==> src/rtl/spkr_buffer_fill.sv <==
// Refills the speaker sample buffer from audio memory, one BURST-sized block per request.
// Build option SPKR_FILL_LOOP_EN: loop the clip at end_addr instead of padding with silence.
module spkr_buffer_fill #(
    parameter int BURST  = 16,
    parameter int ADDR_W = 18
) (
    input  logic                     clk,
    input  logic                     rst,
    input  logic                     start,
    input  logic [ADDR_W-1:0]        start_addr,
    input  logic [ADDR_W-1:0]        end_addr,
    input  logic                     spkr_update,
    output logic                     buffer_updated,
    output logic                     mem_rd,
    output logic [ADDR_W-1:0]        mem_addr,
    input  logic                     mem_valid,
    input  logic [7:0]               mem_data,
    output logic                     buf_wr_en,
    output logic [$clog2(BURST)-1:0] buf_wr_addr,
    output logic [7:0]               buf_wr_data,
    output logic                     play_end
);
    localparam int         IDX_W   = $clog2(BURST);
    localparam logic [7:0] SILENCE = 8'h80;

    typedef enum logic [2:0] {IDLE, READ, WAIT, WRITE, DONE} state_t;

    state_t            state;
    logic [ADDR_W-1:0] ptr;
    logic [ADDR_W-1:0] ptr_adv;
    logic [IDX_W-1:0]  idx;
    logic              at_end;
    logic              last_slot;
    logic              skip_read;

    always_comb begin
        at_end    = (ptr == end_addr);
        last_slot = (idx == IDX_W'(BURST - 1));
`ifdef SPKR_FILL_LOOP_EN
        skip_read = 1'b0;
        ptr_adv   = at_end ? start_addr : ptr + ADDR_W'(1);
`else
        // Once the clip end has been played, remaining slots are filled with silence.
        skip_read = play_end;
        ptr_adv   = at_end ? ptr : ptr + ADDR_W'(1);
`endif
    end

    always_ff @(posedge clk or posedge rst) begin
        if (rst) begin
            state          <= IDLE;
            ptr            <= '0;
            idx            <= '0;
            mem_rd         <= 1'b0;
            mem_addr       <= '0;
            buf_wr_en      <= 1'b0;
            buf_wr_addr    <= '0;
            buf_wr_data    <= '0;
            buffer_updated <= 1'b0;
            play_end       <= 1'b0;
        end else begin
            mem_rd         <= 1'b0;
            buf_wr_en      <= 1'b0;
            buffer_updated <= 1'b0;
            case (state)
                IDLE: begin
                    if (start) begin
                        ptr      <= start_addr;
                        play_end <= 1'b0;
                    end else if (spkr_update) begin
                        if (skip_read) begin
                            state       <= WRITE;
                            buf_wr_en   <= 1'b1;
                            buf_wr_addr <= idx;
                            buf_wr_data <= SILENCE;
                        end else begin
                            state    <= READ;
                            mem_rd   <= 1'b1;
                            mem_addr <= ptr;
                        end
                    end
                end
                READ: state <= WAIT;
                WAIT: begin
                    if (mem_valid) begin
                        state       <= WRITE;
                        buf_wr_en   <= 1'b1;
                        buf_wr_addr <= idx;
                        buf_wr_data <= mem_data;
                        if (at_end) play_end <= 1'b1;
                    end
                end
                WRITE: begin
                    ptr <= ptr_adv;
`ifdef SPKR_FILL_LOOP_EN
                    play_end <= 1'b0;
`endif
                    if (last_slot) begin
                        state          <= DONE;
                        buffer_updated <= 1'b1;
                    end else begin
                        idx <= idx + IDX_W'(1);
                        if (skip_read) begin
                            buf_wr_en   <= 1'b1;
                            buf_wr_addr <= idx + IDX_W'(1);
                            buf_wr_data <= SILENCE;
                        end else begin
                            state    <= READ;
                            mem_rd   <= 1'b1;
                            mem_addr <= ptr_adv;
                        end
                    end
                end
                DONE: begin
                    idx   <= '0;
                    state <= IDLE;
                end
                default: state <= IDLE;
            endcase
        end
    end
endmodule

==> config.mk <==
export PLATFORM = asap7
export DESIGN_NAME = spkr_buffer_fill
export DESIGN_NICKNAME = d
export VERILOG_FILES = /design/src/rtl/spkr_buffer_fill.sv
export SDC_FILE = /design/constraint.sdc
export NUM_CORES = 1
export LEC_CHECK = 0
export BUFFER_PORTS_ARGS = -buffer_cell BUFx2_ASAP7_75t_R
export CAP_MARGIN = 30
export CORE_MARGIN = 1
export CORE_UTILIZATION = 45
export CORNER = TC
export DETAILED_ROUTE_END_ITERATION = 7
export PLACE_DENSITY_LB_ADDON = 0.1
export RECOVER_POWER = 50
export SKIP_LAST_GASP = 1
export SLEW_MARGIN = 20
export SYNTH_ARGS = -nofsm -noshare
export SYNTH_HDL_FRONTEND = slang
export SYNTH_SLANG_ARGS = --single-unit
==> constraint.sdc <==
# times in ps, capacitances in fF
create_clock -name clk -period 375 [get_ports clk]
set_input_delay 75 -clock clk [delete_from_list [all_inputs] [get_ports clk]]
set_output_delay 75 -clock clk [all_outputs]
set_load 2 [all_outputs]
-- Word level (Yosys, flattened, before mapping)
Index checks and enable logic that the tools add are counted.
- add/subtract/negate cells: 2
- equal/unequal tests: 17
- multiplexer cells: 48
- reductions and logical operators: 12
- operator list (cell ; count):
    $mux W18 ; 7
    $pmux W18 S2 ; 2
    $mux W8 ; 5
    $mux W4 ; 7
    $pmux W8 S3 ; 1
    $ne A2 B2 Y1 const B ; 10
    $add A18 B1 Y18 const B ; 1
    $eq A18 B18 Y1 ; 1
    $mux W3 ; 5
    $mux W1 ; 14
    $pmux W3 S4 ; 1
    $pmux W4 S3 ; 1
    $pmux W4 S2 ; 1
    $reduce_and A4 Y1 ; 2
    $reduce_and A7 Y1 ; 1
    $eq A3 B2 Y1 const B ; 2
    $reduce_and A6 Y1 ; 1
    $reduce_bool A2 Y1 ; 3
    $reduce_and A5 Y1 ; 1
    $add A4 B1 Y4 const B ; 1
    $eq A4 B4 Y1 const B ; 1
    $pmux W1 S2 ; 2
    $reduce_and A2 Y1 ; 2
    $eq A3 B1 Y1 const B ; 1
    6 further kinds ; 6
- register bits: 59
- input port bits: 49
- output and inout bits: 34
- word-level logic and storage cells: 89

-- Longest topological paths before layout
Gate-level depths: netlist of the first run.
- depth after elaboration: 5
- gate-level depth with buffers: 9

-- Worst setup path after synthesis of the first run
OpenSTA, ideal clock, no wires.
- path kind: register to register
- from: register ptr[3]
- to: register mem_addr[17]
- setup time: 8.5 ps
- arrival time: 330.7 ps
- data required time: 366.5 ps
- slack: 35.8 ps
- stages on the path, launching flop included: 8
- path buffers: 2
- period minus slack after synthesis: 339.2 ps
- cell sequence: DFFASRHQNx1 -> OR5x1 -> BUFx6f -> OR4x1 -> BUFx6f -> OR4x1 -> OR4x1 -> OA211x2
- longest elaborated chain between the ends: 5
- elaborated cells between the ends (all ways): 6
- classes of those cells: add/sub: 1; eq/ne: 1; mux: 4
- RTL lines (item ; line ; RTL):
    from (decl) ; 29 ; logic [ADDR_W-1:0] ptr;
    from (signal assigned) ; 68 ; ptr <= start_addr;
    from (signal assigned) ; 94 ; ptr <= ptr_adv;
    $add A18 B1 Y18 or $eq A18 B18 Y1 (tied branches) ; 45, 37 ;
    $mux W18 * ; 45 ; ptr_adv = at_end ? ptr : ptr + ADDR_W'(1);
    $mux W18 * ; 103 ; if (skip_read) begin
    $mux W18 * ; 98 ; if (last_slot) begin
    $pmux W18 S2 * ; 65 ; case (state)
    to (signal assigned) ; 79 ; mem_addr <= ptr;
    to (signal assigned) ; 110 ; mem_addr <= ptr_adv;
    to (decl) ; 15 ; output logic [ADDR_W-1:0] mem_addr,
Every way passes the cells marked *; elsewhere a longest branch is shown, timed or not. The select of a mux whose other input is x is not followed.
A chain may end at the register's enable or synchronous reset.

-- Worst setup path after layout of the first run
- from: register ptr[10]
- to: register ptr[11]
- longest elaborated chain between the ends: 3
- elaborated cells between the ends (all ways): 4
- classes of those cells: add/sub: 1; eq/ne: 1; mux: 2
- RTL lines (item ; line):
    $add A18 B1 Y18 or $eq A18 B18 Y1 (tied branches) ; 45, 37
    $mux W18 * ; 45
    $pmux W18 S2 * ; 65
Every way passes the cells marked *; elsewhere a longest branch is shown, timed or not.

==> results of run 1 <==
[per-stage QoR]
stage	setup slack [ps]	hold WS [ps]	utilization, %
2_1_floorplan	35.75	56.11	-
3_3_place_gp	25.69	58.18	54.34
3_5_place_dp	23.25	58.34	54.34
4_1_cts	33.64	26.23	55.78
5_1_grt	14.49	26.02	55.72
6_report	30.97	27.87	55.72
[flip-flops by register name (all words and copies together) (netlist names)]
signal / flops
buf_wr_addr: 4
mem_addr: 18
buf_wr_data: 8
buf_wr_en: 1
mem_rd: 1
play_end: 1
idx: 4
ptr: 18
buffer_updated: 1
state: 3
[power groups by stage]
| stage | Clock, mW | Sequential [mW] | Combinational, mW |
|---|---|---|---|
| final | 0.158 | 0.370 | 0.817 |
| after global routing | 0.166 | 0.376 | 0.857 |
| after CTS | 0.159 | 0.370 | 0.817 |
| after detailed placement | 0 | 0.375 | 0.814 |
| after global placement | 0 | 0.374 | 0.806 |
| after floorplan | 0 | 0.364 | 0.676 |
[cells by family after synthesis]
family	after synthesis	synth area share, %
DFF	59	37.67
xor gates and xnor gates	21	5.673
AOI/OAI and AO/OA	103	20.83
and+or+nand+nor	167	25.91
other	1	0.07367
buffers and inverters	103	9.848
[cells in the mapped netlist, types with 3 or more instances]
cell type	number	share of area, %
AND3x1	36	5.3
NOR2x1	22	3.2
AND4x1	8	1.4
AO32x1	6	1.2
XOR2x2	3	0.81
AOI21x1	5	0.98
OR3x1	36	5.3
OAI21x1	4	0.79
OA211x2	20	3.9
OR2x2	13	1.9
AO22x1	8	1.8
NAND2x1	17	2.5
AO21x1	33	4.9
AOI211x1	4	1.2
BUFx3	5	0.74
AND5x1	3	0.59
BUFx6f	4	0.98
AO31x2	6	2.4
DFFASRHQNx1	59	38
XNOR2x2	18	4.9
OR4x1	16	2.8
OA21x2	8	1.4
OR5x1	3	0.59
INVx1	70	5.2
BUFx2	21	2.6
AND2x2	9	1.3
[routing by layer]
layer	up-vias	track usage [%]	part of all wire (%)
M7	-	0	0
M6	0	0	0
M5	2	3.878	4.1
M4	69	2.937	11
M3	356	19.25	46
M2	2673	23.56	39
M1	1817	-	-
[layout make-up]
type | instances | area share [%]
clock buffer | 12 | 2.117
timing repair buffer | 114 | 12.11
tie | 59 | 3.568
inverter | 72 | 4.394
tap | 84 | 3.386
multi-input combinational | 291 | 43.02
sequential | 59 | 30.92
clock inverter | 4 | 0.4838
[path summary, 6_finish.rpt]
check / end / slack [ps] / depth (start not counted)
setup reg to reg: ptr[11] / 31 / 6
hold reg to reg: buf_wr_data[7] / 57 / 1
min in group asynchronous: buf_wr_data[0] / 80 / 2
setup / recovery: ptr[11] / 31 / 6
max in group asynchronous: ptr[13] / 142 / 3
hold / removal: ptr[0] / 28 / 3
[worst reg2reg max path, delay by kind of cell (launching register included)]
| family | cells | stage delay [ps] |
|---|---|---|
| DFF | 1 | 77 |
| and+or+nand+nor | 3 | 91 |
| AOI/OAI and AO/OA | 2 | 113 |
| xor gates and xnor gates | 1 | 46 |
==> summary.txt, run 1 <==
Placement
  • Number of I/O port buffers: 82
  • Gpl congestion: 0.5812
  • DP Cell Count: 679
  • HPWL after DPL: 1.101 mm
  • DP Area: around 70 sq um

Critical path
  • CP peak stage delay: 77 ps
  • Buf/Inv on CP: 0
  • Worst setup EP type: flop
  • Slowest-stage cell, CP: DFFASRHQNx1
  • Setup CP Type: reg2reg
  • Worst r2r src: ptr[10]
  • Worst EP required: 421 ps
  • Worst-path maximum fanout: 20
  • Crit start category: flop
  • Cell Chain, Critical Path: XNOR2x2 > OR4x1 > OR3x1 > OA21x2 > AO222x2 > NOR2x1
  • Critical Path Start: ptr[10]
  • Worst path top cell family by delay: compound AO/OA/AOI/OAI gates
  • Worst EP arrival: 390 ps

Die
  • Die Footprint: 181.9 sq um
  • # rows: 42
  • Num ports: 83
  • Floorplan Core Area: 129.8 sq um
  • Initial Utilization: 45.73%
  • Die Width: 13.49 um
  • Die height: 13.49 um

Finish
  • Final nets: 655
  • Final Cell Area: 72.33 sq um
  • Area of the multi-input gates: 31.11 sq um
  • Most frequent cells in the layout: BUFx2, INVx1, DFFASRHQNx1, TIEHIx1
  • Commonest non-fill, non-tap cell in the layout: BUFx2
  • Register area: between 20 and 25 sq um
  • Antenna Cells: 0
  • Fillers: 751
  • Area Overhead vs Synth: 21.83%
  • Share of cells above drive strength 1: 35.02%
  • Fin cells: 695

GRT
  • First-pass GRT wire length: 2.293 mm
  • GR Overflow Total: 0
  • All-Layer GR Usage: 10.08%
  • Pin count of the biggest net entering global routing: 33
  • Vias in the first global route: 4,637

Power and ir drop
  • Psw: 565.8 uW
  • Seq pwr share: 27.5%
  • Comb pwr share: between 60% and 70%
  • Pwr/cell area: 18,590 nW/um^2
  • Switch share: 42.07%
  • Leakage: around 50 nW
  • Cell internal pwr: 779.0 uW
  • VDD IR max: 5687 uV
  • Tot Pwr: between 1 and 1.5 mW
  • Power share of the clock group: 11.7%

Clock tree
  • Post-CTS Resized: 0
  • Clock Root Buffer: BUFx4
  • CTS clk-pin slew, worst paths: 22 ps
  • TritonCTS clock tree: done
  • CTS H-tree lvls: 3
  • Total CTS buffers: 9
  • Hold buffers post-CTS: 0
  • Clock Latency Late Sink: 64 ps
  • Setup Buffers After CTS: 0
  • Clk sinks: 59
  • Deepest clock path buffer count: 2

Run status
  • Run status: complete, no violations

Timing
  • Fin crit share: 91.74%
  • Max-slew violation count: 0
  • Worst-Margin Slew: 276.7 ps
  • Unrepaired setup endpoints after global routing: false
  • Final Setup Violations: 0
  • Min Clock Period, post-route: 344.0 ps
  • Final Hold Viols: 0
  • Max-Slew Margin vs Limit: 13.53%
  • Max Fclk: 2907 MHz
  • Setup Skew: 4.354 ps
  • Fin Setup TNS: 0 ps

Synthesis
  • Post-Syn Area per Cell: about 0.13 sq um
  • Prevailing post-synth register cell: DFFASRHQNx1
  • FF+latch count, synth: 59
  • Synthesized netlist cell count: 454
  • Async set or reset register ratio after synthesis: 100.0%
  • Seq/Total Area, Yosys: a little under two fifths
  • Synthesized area: roughly 60 sq um
  • Synth warnings: 1
  • Unique cell type count in the Yosys netlist: 39

Drt
  • DR WL M4: around 160 um
  • Via count: 4,917
  • First-pass detailed-route iteration total: 3
  • M3 wire len: 679 um
  • WL/cell: 2.111 um
  • 1st-iter DRT viols: roughly 110
  • Remaining DRCs: 0
  • DRT Wirelength: between 1 and 1.5 mm
  • M2 WL: about 570 um
  • Routed vias/inst: 7.075
  • Post-DRT Antenna Nets: 0

Run
  • Max Cap Viol: 0

Worst hold path
  • Hold path start: start_addr[0]
  • HP Class: in2reg
Note: power is estimated with default switching activity, not from simulation.
==> run 2, diff against run 1 <==
--- a/config.mk
+++ b/config.mk
@@ -11,6 +11,7 @@
 export CORE_UTILIZATION = 45
 export CORNER = TC
 export DETAILED_ROUTE_END_ITERATION = 7
+export MAX_ROUTING_LAYER = M5
 export PLACE_DENSITY_LB_ADDON = 0.1
 export RECOVER_POWER = 50
 export SKIP_LAST_GASP = 1
==> run 2 against run 1 <==
Against the previous run: first-iteration DRC count is 40% higher; final cell count unchanged; register-to-register slack barely moved; wire length shrank 2.1%; clock-buffer cell count decreased by 3; sequential cell count unchanged; global-route usage rose by 2.6 points; sequential share of layout area is 0.056 points higher; hold slack gained 0.94 ps; critical path type unchanged.
==> summary.txt, run 2 (synthesis gave the netlist of run 1 again) <==
Clock tree
  • Clk sinks: 59 (unchanged)
  • Hold buffers post-CTS: 0 (unchanged)
  • Post-CTS Resized: 0 (unchanged)
  • CTS clk-pin slew, worst paths: 23 ps (about the same)
  • Total CTS buffers: 9 (unchanged)
  • Setup Buffers After CTS: 0 (unchanged)
  • CTS H-tree lvls: 3 (unchanged)
  • Clock Latency Late Sink: 64 ps (about the same)
  • TritonCTS clock tree: done
  • Deepest clock path buffer count: 2 (unchanged)
  • Clock Root Buffer: BUFx4

Worst hold path
  • HP Class: in2reg

Die
  • Floorplan Core Area: 129.8 sq um (unchanged)
  • Num ports: 83 (unchanged)
  • Die height: 13.49 um (unchanged)
  • Initial Utilization: 45.73% (unchanged)
  • # rows: 42 (unchanged)
  • Die Footprint: 181.9 sq um (unchanged)
  • Die Width: 13.49 um (unchanged)

Timing
  • Min Clock Period, post-route: 344.8 ps (+0.7766 ps)
  • Unrepaired setup endpoints after global routing: false
  • Final Setup Violations: 0 (unchanged)
  • Max-slew violation count: 0 (unchanged)
  • Fin Setup TNS: 0 ps (unchanged)
  • Worst-Margin Slew: 275.1 ps (-1.631 ps)
  • Fin crit share: 91.95% (+0.21 points)
  • Setup Skew: 4.537 ps (+0.1833 ps)
  • Final Hold Viols: 0 (unchanged)
  • Max-Slew Margin vs Limit: 14.04% (+0.51 points)
  • Max Fclk: 2900 MHz (-0.23%)

Finish
  • Antenna Cells: 0 (unchanged)
  • Commonest non-fill, non-tap cell in the layout: BUFx2
  • Registers with the most flip-flops: mem_addr: 18 flops, ptr: 18 flops, buf_wr_data: 8 flops
  • Share of cells above drive strength 1: 35.02% (unchanged)
  • Most frequent cells in the layout: BUFx2, INVx1, DFFASRHQNx1, TIEHIx1
  • Final nets: 655 (unchanged)
  • Final Cell Area: 72.20 sq um (-0.18%)
  • Area Overhead vs Synth: 21.61%
  • Fillers: 750 (-0.13%)
  • Util after Layout: 55.62% (-0.10 points)

Placement
  • Gpl congestion: 0.6524 (+12%)
  • Number of I/O port buffers: 82 (unchanged)
  • DP Area: 70.54 sq um (unchanged)
  • HPWL after DPL: 1.092 mm (-0.80%)

Critical path
  • CP peak stage delay: 77 ps (about the same)
  • Worst-path maximum fanout: 20 (unchanged)
  • Worst EP arrival: 390 ps (about the same)
  • Worst setup EP type: flop
  • Worst EP required: 420 ps (about the same)
  • Setup CP Type: reg2reg
  • Crit start category: flop
  • Slowest-stage cell, CP: DFFASRHQNx1
  • Cell Chain, Critical Path: XNOR2x2 > OR4x1 > OR3x1 > OA21x2 > AO222x2 > NOR2x1

Drt
  • Routed vias/inst: 6.961 (-1.6%)
  • WL/cell: 2.066 um (-2.1%)
  • Via count: 4,838 (-1.6%)
  • Post-DRT Antenna Nets: 0 (unchanged)
  • First-pass detailed-route iteration total: 4 (+1)
  • 1st-iter DRT viols: 147 (+40%)
  • Remaining DRCs: 0 (unchanged)
  • DRT Wirelength: 1.436 mm (-2.1%)

Run
  • Max Cap Viol: 0 (unchanged)

Run status
  • Run status: complete, no violations

Power and ir drop
  • VDD IR max: 5607 uV (-1.4%)
  • Pwr/cell area: 18,290 nW/um^2 (-1.6%)
  • Leakage: 49.60 nW (-1.2%)

GRT
  • Vias in the first global route: 4,450 (-4.0%)
  • Pin count of the biggest net entering global routing: 33 (unchanged)
  • All-Layer GR Usage: 12.71% (+2.6 points)
  • GR Overflow Total: 0 (unchanged)
  • First-pass GRT wire length: 2.228 mm (-2.8%)
## run 2: changes by cell type in the layout (fill, tap and decap cells not counted), sizes merged
cell	previous run	this run
BUF	126	123
INV	76	78
CKINVDC	0	1
## run 2: metrics by stage
step	std cells	total power [mW]	worst slack, ps	hold WS (ps)
CTS	695	1.320	32.84	27.33
detailed placement	679	1.188	24.37	58.35
global route	695	1.371	16.04	27.48
global placement	679	1.180	25.66	58.18
floorplan	512	1.040	35.75	56.11
finish	695	1.320	30.19	28.81
## run 2: path summary, 6_finish.rpt
path | cells past startpoint | slack (ps) | to | startpoint
worst max-delay path | 6 | 30 | ptr[11] | ptr[10]
worst min-delay path | 3 | 29 | ptr[0] | start_addr[0]
worst max register to register | 6 | 30 | ptr[11] | ptr[10]
worst min register to register | 1 | 57 | buf_wr_data[7] | buf_wr_data[7]
max in group asynchronous | 3 | 140 | ptr[16] | rst
min in group asynchronous | 2 | 79 | buf_wr_data[0] | rst
## run 2: routing by layer
metal  routed length, um  vias to the layer above  track usage (%)
M1                     -                     1817                -
M2                   576                     2603            23.59
M3                   675                      358            19.30
M4                   138                       60            1.811
M5                    45                        0            2.955
M6                     0                        0                -
M7                     0                        -                -
## run 2: power by group
| part | leakage (nW) | switching (mW) | internal (mW) |
|---|---|---|---|
| sequential | 10.2 | 0.0657 | 0.304 |
| combinational | 37.6 | 0.422 | 0.393 |
| clock | 1.80 | 0.0824 | 0.0528 |
| total | 49.6 | 0.570 | 0.750 |
## run 2: critical path: cells and delay by family (launching register included)
family / cells / cell delay, ps
flip-flops: 1 / 77
XOR/XNOR: 1 / 46
AO/OA/AOI/OAI: 2 / 109
AND/OR/NAND/NOR: 3 / 90
## run 2: area by class of cell
| class | count | area (sq um) | area share [%] |
|---|---|---|---|
| multi-input combinational | 291 | 31.11 | 43.09 |
| sequential | 59 | 22.37 | 30.98 |
| tap | 84 | 2.449 | 3.393 |
| timing repair buffer | 114 | 8.763 | 12.14 |
| clock inverter | 7 | 0.8311 | 1.151 |
| inverter | 72 | 3.178 | 4.402 |
| clock buffer | 9 | 0.9185 | 1.272 |
| tie | 59 | 2.581 | 3.574 |
==> run 3, diff against run 2 <==
--- a/config.mk
+++ b/config.mk
@@ -8,14 +8,14 @@
 export BUFFER_PORTS_ARGS = -buffer_cell BUFx2_ASAP7_75t_R
 export CAP_MARGIN = 30
 export CORE_MARGIN = 1
-export CORE_UTILIZATION = 45
+export CORE_UTILIZATION = 40
 export CORNER = TC
+export CTS_CLUSTER_DIAMETER = 8
 export DETAILED_ROUTE_END_ITERATION = 7
 export MAX_ROUTING_LAYER = M5
 export PLACE_DENSITY_LB_ADDON = 0.1
 export RECOVER_POWER = 50
 export SKIP_LAST_GASP = 1
-export SLEW_MARGIN = 20
 export SYNTH_ARGS = -nofsm -noshare
 export SYNTH_HDL_FRONTEND = slang
 export SYNTH_SLANG_ARGS = --single-unit
==> run 3 against run 2 <==
Against the previous run: total power is 2.6% higher; combinational power is 0.7% higher; clock power is 19% higher; sequential cell count stayed put; first-iteration DRC count is 24% lower; die area is 11% higher; maximum frequency is 0.56% lower; sequential power hardly changed; register-to-register slack worse by 2 ps; design area is 0.24% higher; hold slack better by 0.84 ps; sequential share of layout area is 0.075 points lower; largest cell class unchanged; largest power group unchanged; highest routed layer unchanged.
==> summary.txt, run 3 (synthesis gave the netlist of run 1 again) <==
Critical path
  • Flop-to-flop setup slack: 28 ps (-2 ps)
  • Slowest-stage cell, CP: DFFASRHQNx1
  • CP peak stage delay: 84 ps (+7 ps)
  • Cell Chain, Critical Path: XNOR2x2 > OR4x1 > OR3x1 > OA21x2 > NAND2x1 > AND3x1
  • Worst-path maximum fanout: 20 (unchanged)
  • Worst setup EP type: flop
  • Worst path top cell family by delay: simple AND/OR/NAND/NOR gates
  • Worst EP required: 421 ps (about the same)
  • Buf/Inv on CP: 0 (unchanged)
  • Worst Reg-to-Reg Cells: 6 (unchanged)
  • R2r endpoint: ptr[2]
  • Setup CP Type: reg2reg
  • Worst EP arrival: 392 ps (+2 ps)
  • Worst r2r src: ptr[9]
  • Crit start category: flop

Timing
  • Max-slew violation count: 0 (unchanged)
  • Fin Setup TNS: 0 ps (unchanged)
  • Setup Skew: 4.228 ps (-0.3092 ps)
  • Worst-Margin Slew: 256.0 ps (-19.04 ps)
  • Final Hold Viols: 0 (unchanged)
  • Max-Slew Margin vs Limit: 19.99% (+6.0 points)
  • Unrepaired setup endpoints after global routing: false
  • Final Setup Violations: 0 (unchanged)
  • Fin Hold WS: 29.65 ps (+0.8386 ps)
  • Max Fclk: 2884 MHz (-0.56%)
  • Min Clock Period, post-route: 346.7 ps (+1.928 ps)
  • Fin crit share: 92.46% (+0.51 points)

GRT
  • GRT M3 Usage: 17.70% (-1.6 points)
  • GR Overflow Total: 0 (unchanged)
  • First-pass GRT wire length: 2.307 mm (+3.5%)
  • Pin count of the biggest net entering global routing: 32 (-3.0%)
  • M4 Use GR: 1.974% (+0.16 points)
  • Gr busiest metal: M2
  • Vias in the first global route: 4,483 (+0.74%)
  • All-Layer GR Usage: 12.12% (-0.59 points)
  • M2 Resource Use GR: 22.47% (-1.1 points)

Clock tree
  • Total CTS buffers: 9 (unchanged)
  • Setup Buffers After CTS: 0 (unchanged)
  • Clk sinks: 59 (unchanged)
  • Deepest clock path buffer count: 2 (unchanged)
  • Post-CTS Resized: 0 (unchanged)
  • CTS clk-pin slew, worst paths: 21 ps (about the same)
  • Clock Root Buffer: BUFx4
  • TritonCTS clock tree: done
  • CTS H-tree lvls: 3 (unchanged)
  • Clock Latency Late Sink: 63 ps (about the same)
  • Hold buffers post-CTS: 0 (unchanged)

Die
  • Floorplan Core Area: 144.3 sq um (+11%)
  • Num ports: 83 (unchanged)
  • Initial Utilization: 41.13% (-4.6 points)
  • Die height: 14.18 um (+5.2%)
  • Die Width: 14.18 um (+5.2%)
  • # rows: 44 (+4.8%)
  • Die Footprint: 201.1 sq um (+11%)

Placement
  • Gpl congestion: 0.6282 (-3.7%)
  • Number of I/O port buffers: 82 (unchanged)
  • HPWL after DPL: 1.129 mm (+3.3%)
  • DP Area: 70.54 sq um (unchanged)

Finish
  • Most frequent cells in the layout: BUFx2, INVx1, DFFASRHQNx1, TIEHIx1
  • Util after Layout: 50.14% (-5.5 points)
  • Antenna Cells: 0 (unchanged)
  • Final nets: 653 (-0.31%)
  • Share of cells above drive strength 1: 34.81% (-0.21 points)
  • Final Cell Area: 72.38 sq um (+0.24%)
  • Registers with the most flip-flops: mem_addr: 18 flops, ptr: 18 flops, buf_wr_data: 8 flops
  • Commonest non-fill, non-tap cell in the layout: BUFx2
  • Area Overhead vs Synth: 21.91%

Power and ir drop
  • VDD IR max: 3921 uV (-30%)
  • Pwr/cell area: 18,710 nW/um^2 (+2.3%)
  • Leakage: 49.99 nW (+0.78%)

Drt
  • First-pass detailed-route iteration total: 4 (unchanged)
  • Routed vias/inst: 6.970 (+0.13%)
  • WL/cell: 2.142 um (+3.7%)
  • Via count: 4,858 (+0.41%)
  • DRT Wirelength: 1.493 mm (+4.0%)
  • Post-DRT Antenna Nets: 0 (unchanged)
  • 1st-iter DRT viols: 111 (-24%)
  • Remaining DRCs: 0 (unchanged)

Run
  • Max Cap Viol: 0 (unchanged)

Worst hold path
  • HP Class: in2reg
  • Hold path depth: 3 (unchanged)
  • Hold path endpoint: ptr[0]
  • Hold path start: start_addr[0]

Run status
  • Run status: complete, no violations
[run 3: cell count changes in the layout (fill, tap and decap cells not counted)]
cell and delta:
CKINVDCx5p33 -1, BUFx10 +2, INVx5 -1, BUFx2 +1
BUFx6f +1, INVx3 -2, BUFx8 +2, INVx4 -1
BUFx3 -3
[run 3: how the worst max path moves through the flow]
stage	from	cells after the start	slack, ps	endpoint
6_report	ptr[9]	6	28	ptr[2]
5_1_grt	idx[1]	9	16	mem_addr[7]
4_1_cts	idx[1]	9	30	mem_addr[7]
3_5_place_dp	end_addr[6]	7	23	ptr[11]
3_3_place_gp	end_addr[12]	7	28	mem_addr[15]
2_1_floorplan	ptr[3]	7	36	mem_addr[17]
[run 3: layout make-up]
class,instances,area (sq um)
Clock buffer,14,1.750
Clock inverter,2,0.1750
Fill cell,844,71.97
Inverter,72,3.178
Multi-Input combinational cell,291,31.11
Sequential cell,59,22.37
Tap cell,88,2.566
Tie cell,59,2.581
Timing Repair Buffer,112,8.646
[run 3: worst register-to-register path, stage delays in order (launching register included)]
cell	delay, ps
DFFASRHQNx1	84
XNOR2x2	49
OR4x1	34
OR3x1	40
OA21x2	57
NAND2x1	37
AND3x1	31
[run 3: per-layer routing]
layer	up-vias	routed length, um
M7	-	0
M3	297	695
M6	0	0
M4	61	112
M5	0	64
M2	2687	620
M1	1813	-
[run 3: where the power goes]
group / leakage, nW / total (mW) / switching (mW) / internal (mW)
sequential: 10.2 / 0.372 / 0.0674 / 0.305
clock: 2.44 / 0.161 / 0.0733 / 0.0881
combinational: 37.3 / 0.821 / 0.426 / 0.395
[run 3: stage by stage]
step	worst slack (ps)	std cells	total power [mW]
2_1_floorplan	35.75	512	1.040
3_3_place_gp	28.41	681	1.189
3_5_place_dp	22.89	681	1.197
4_1_cts	29.94	697	1.357
5_1_grt	15.74	697	1.406
6_report	28.26	697	1.354
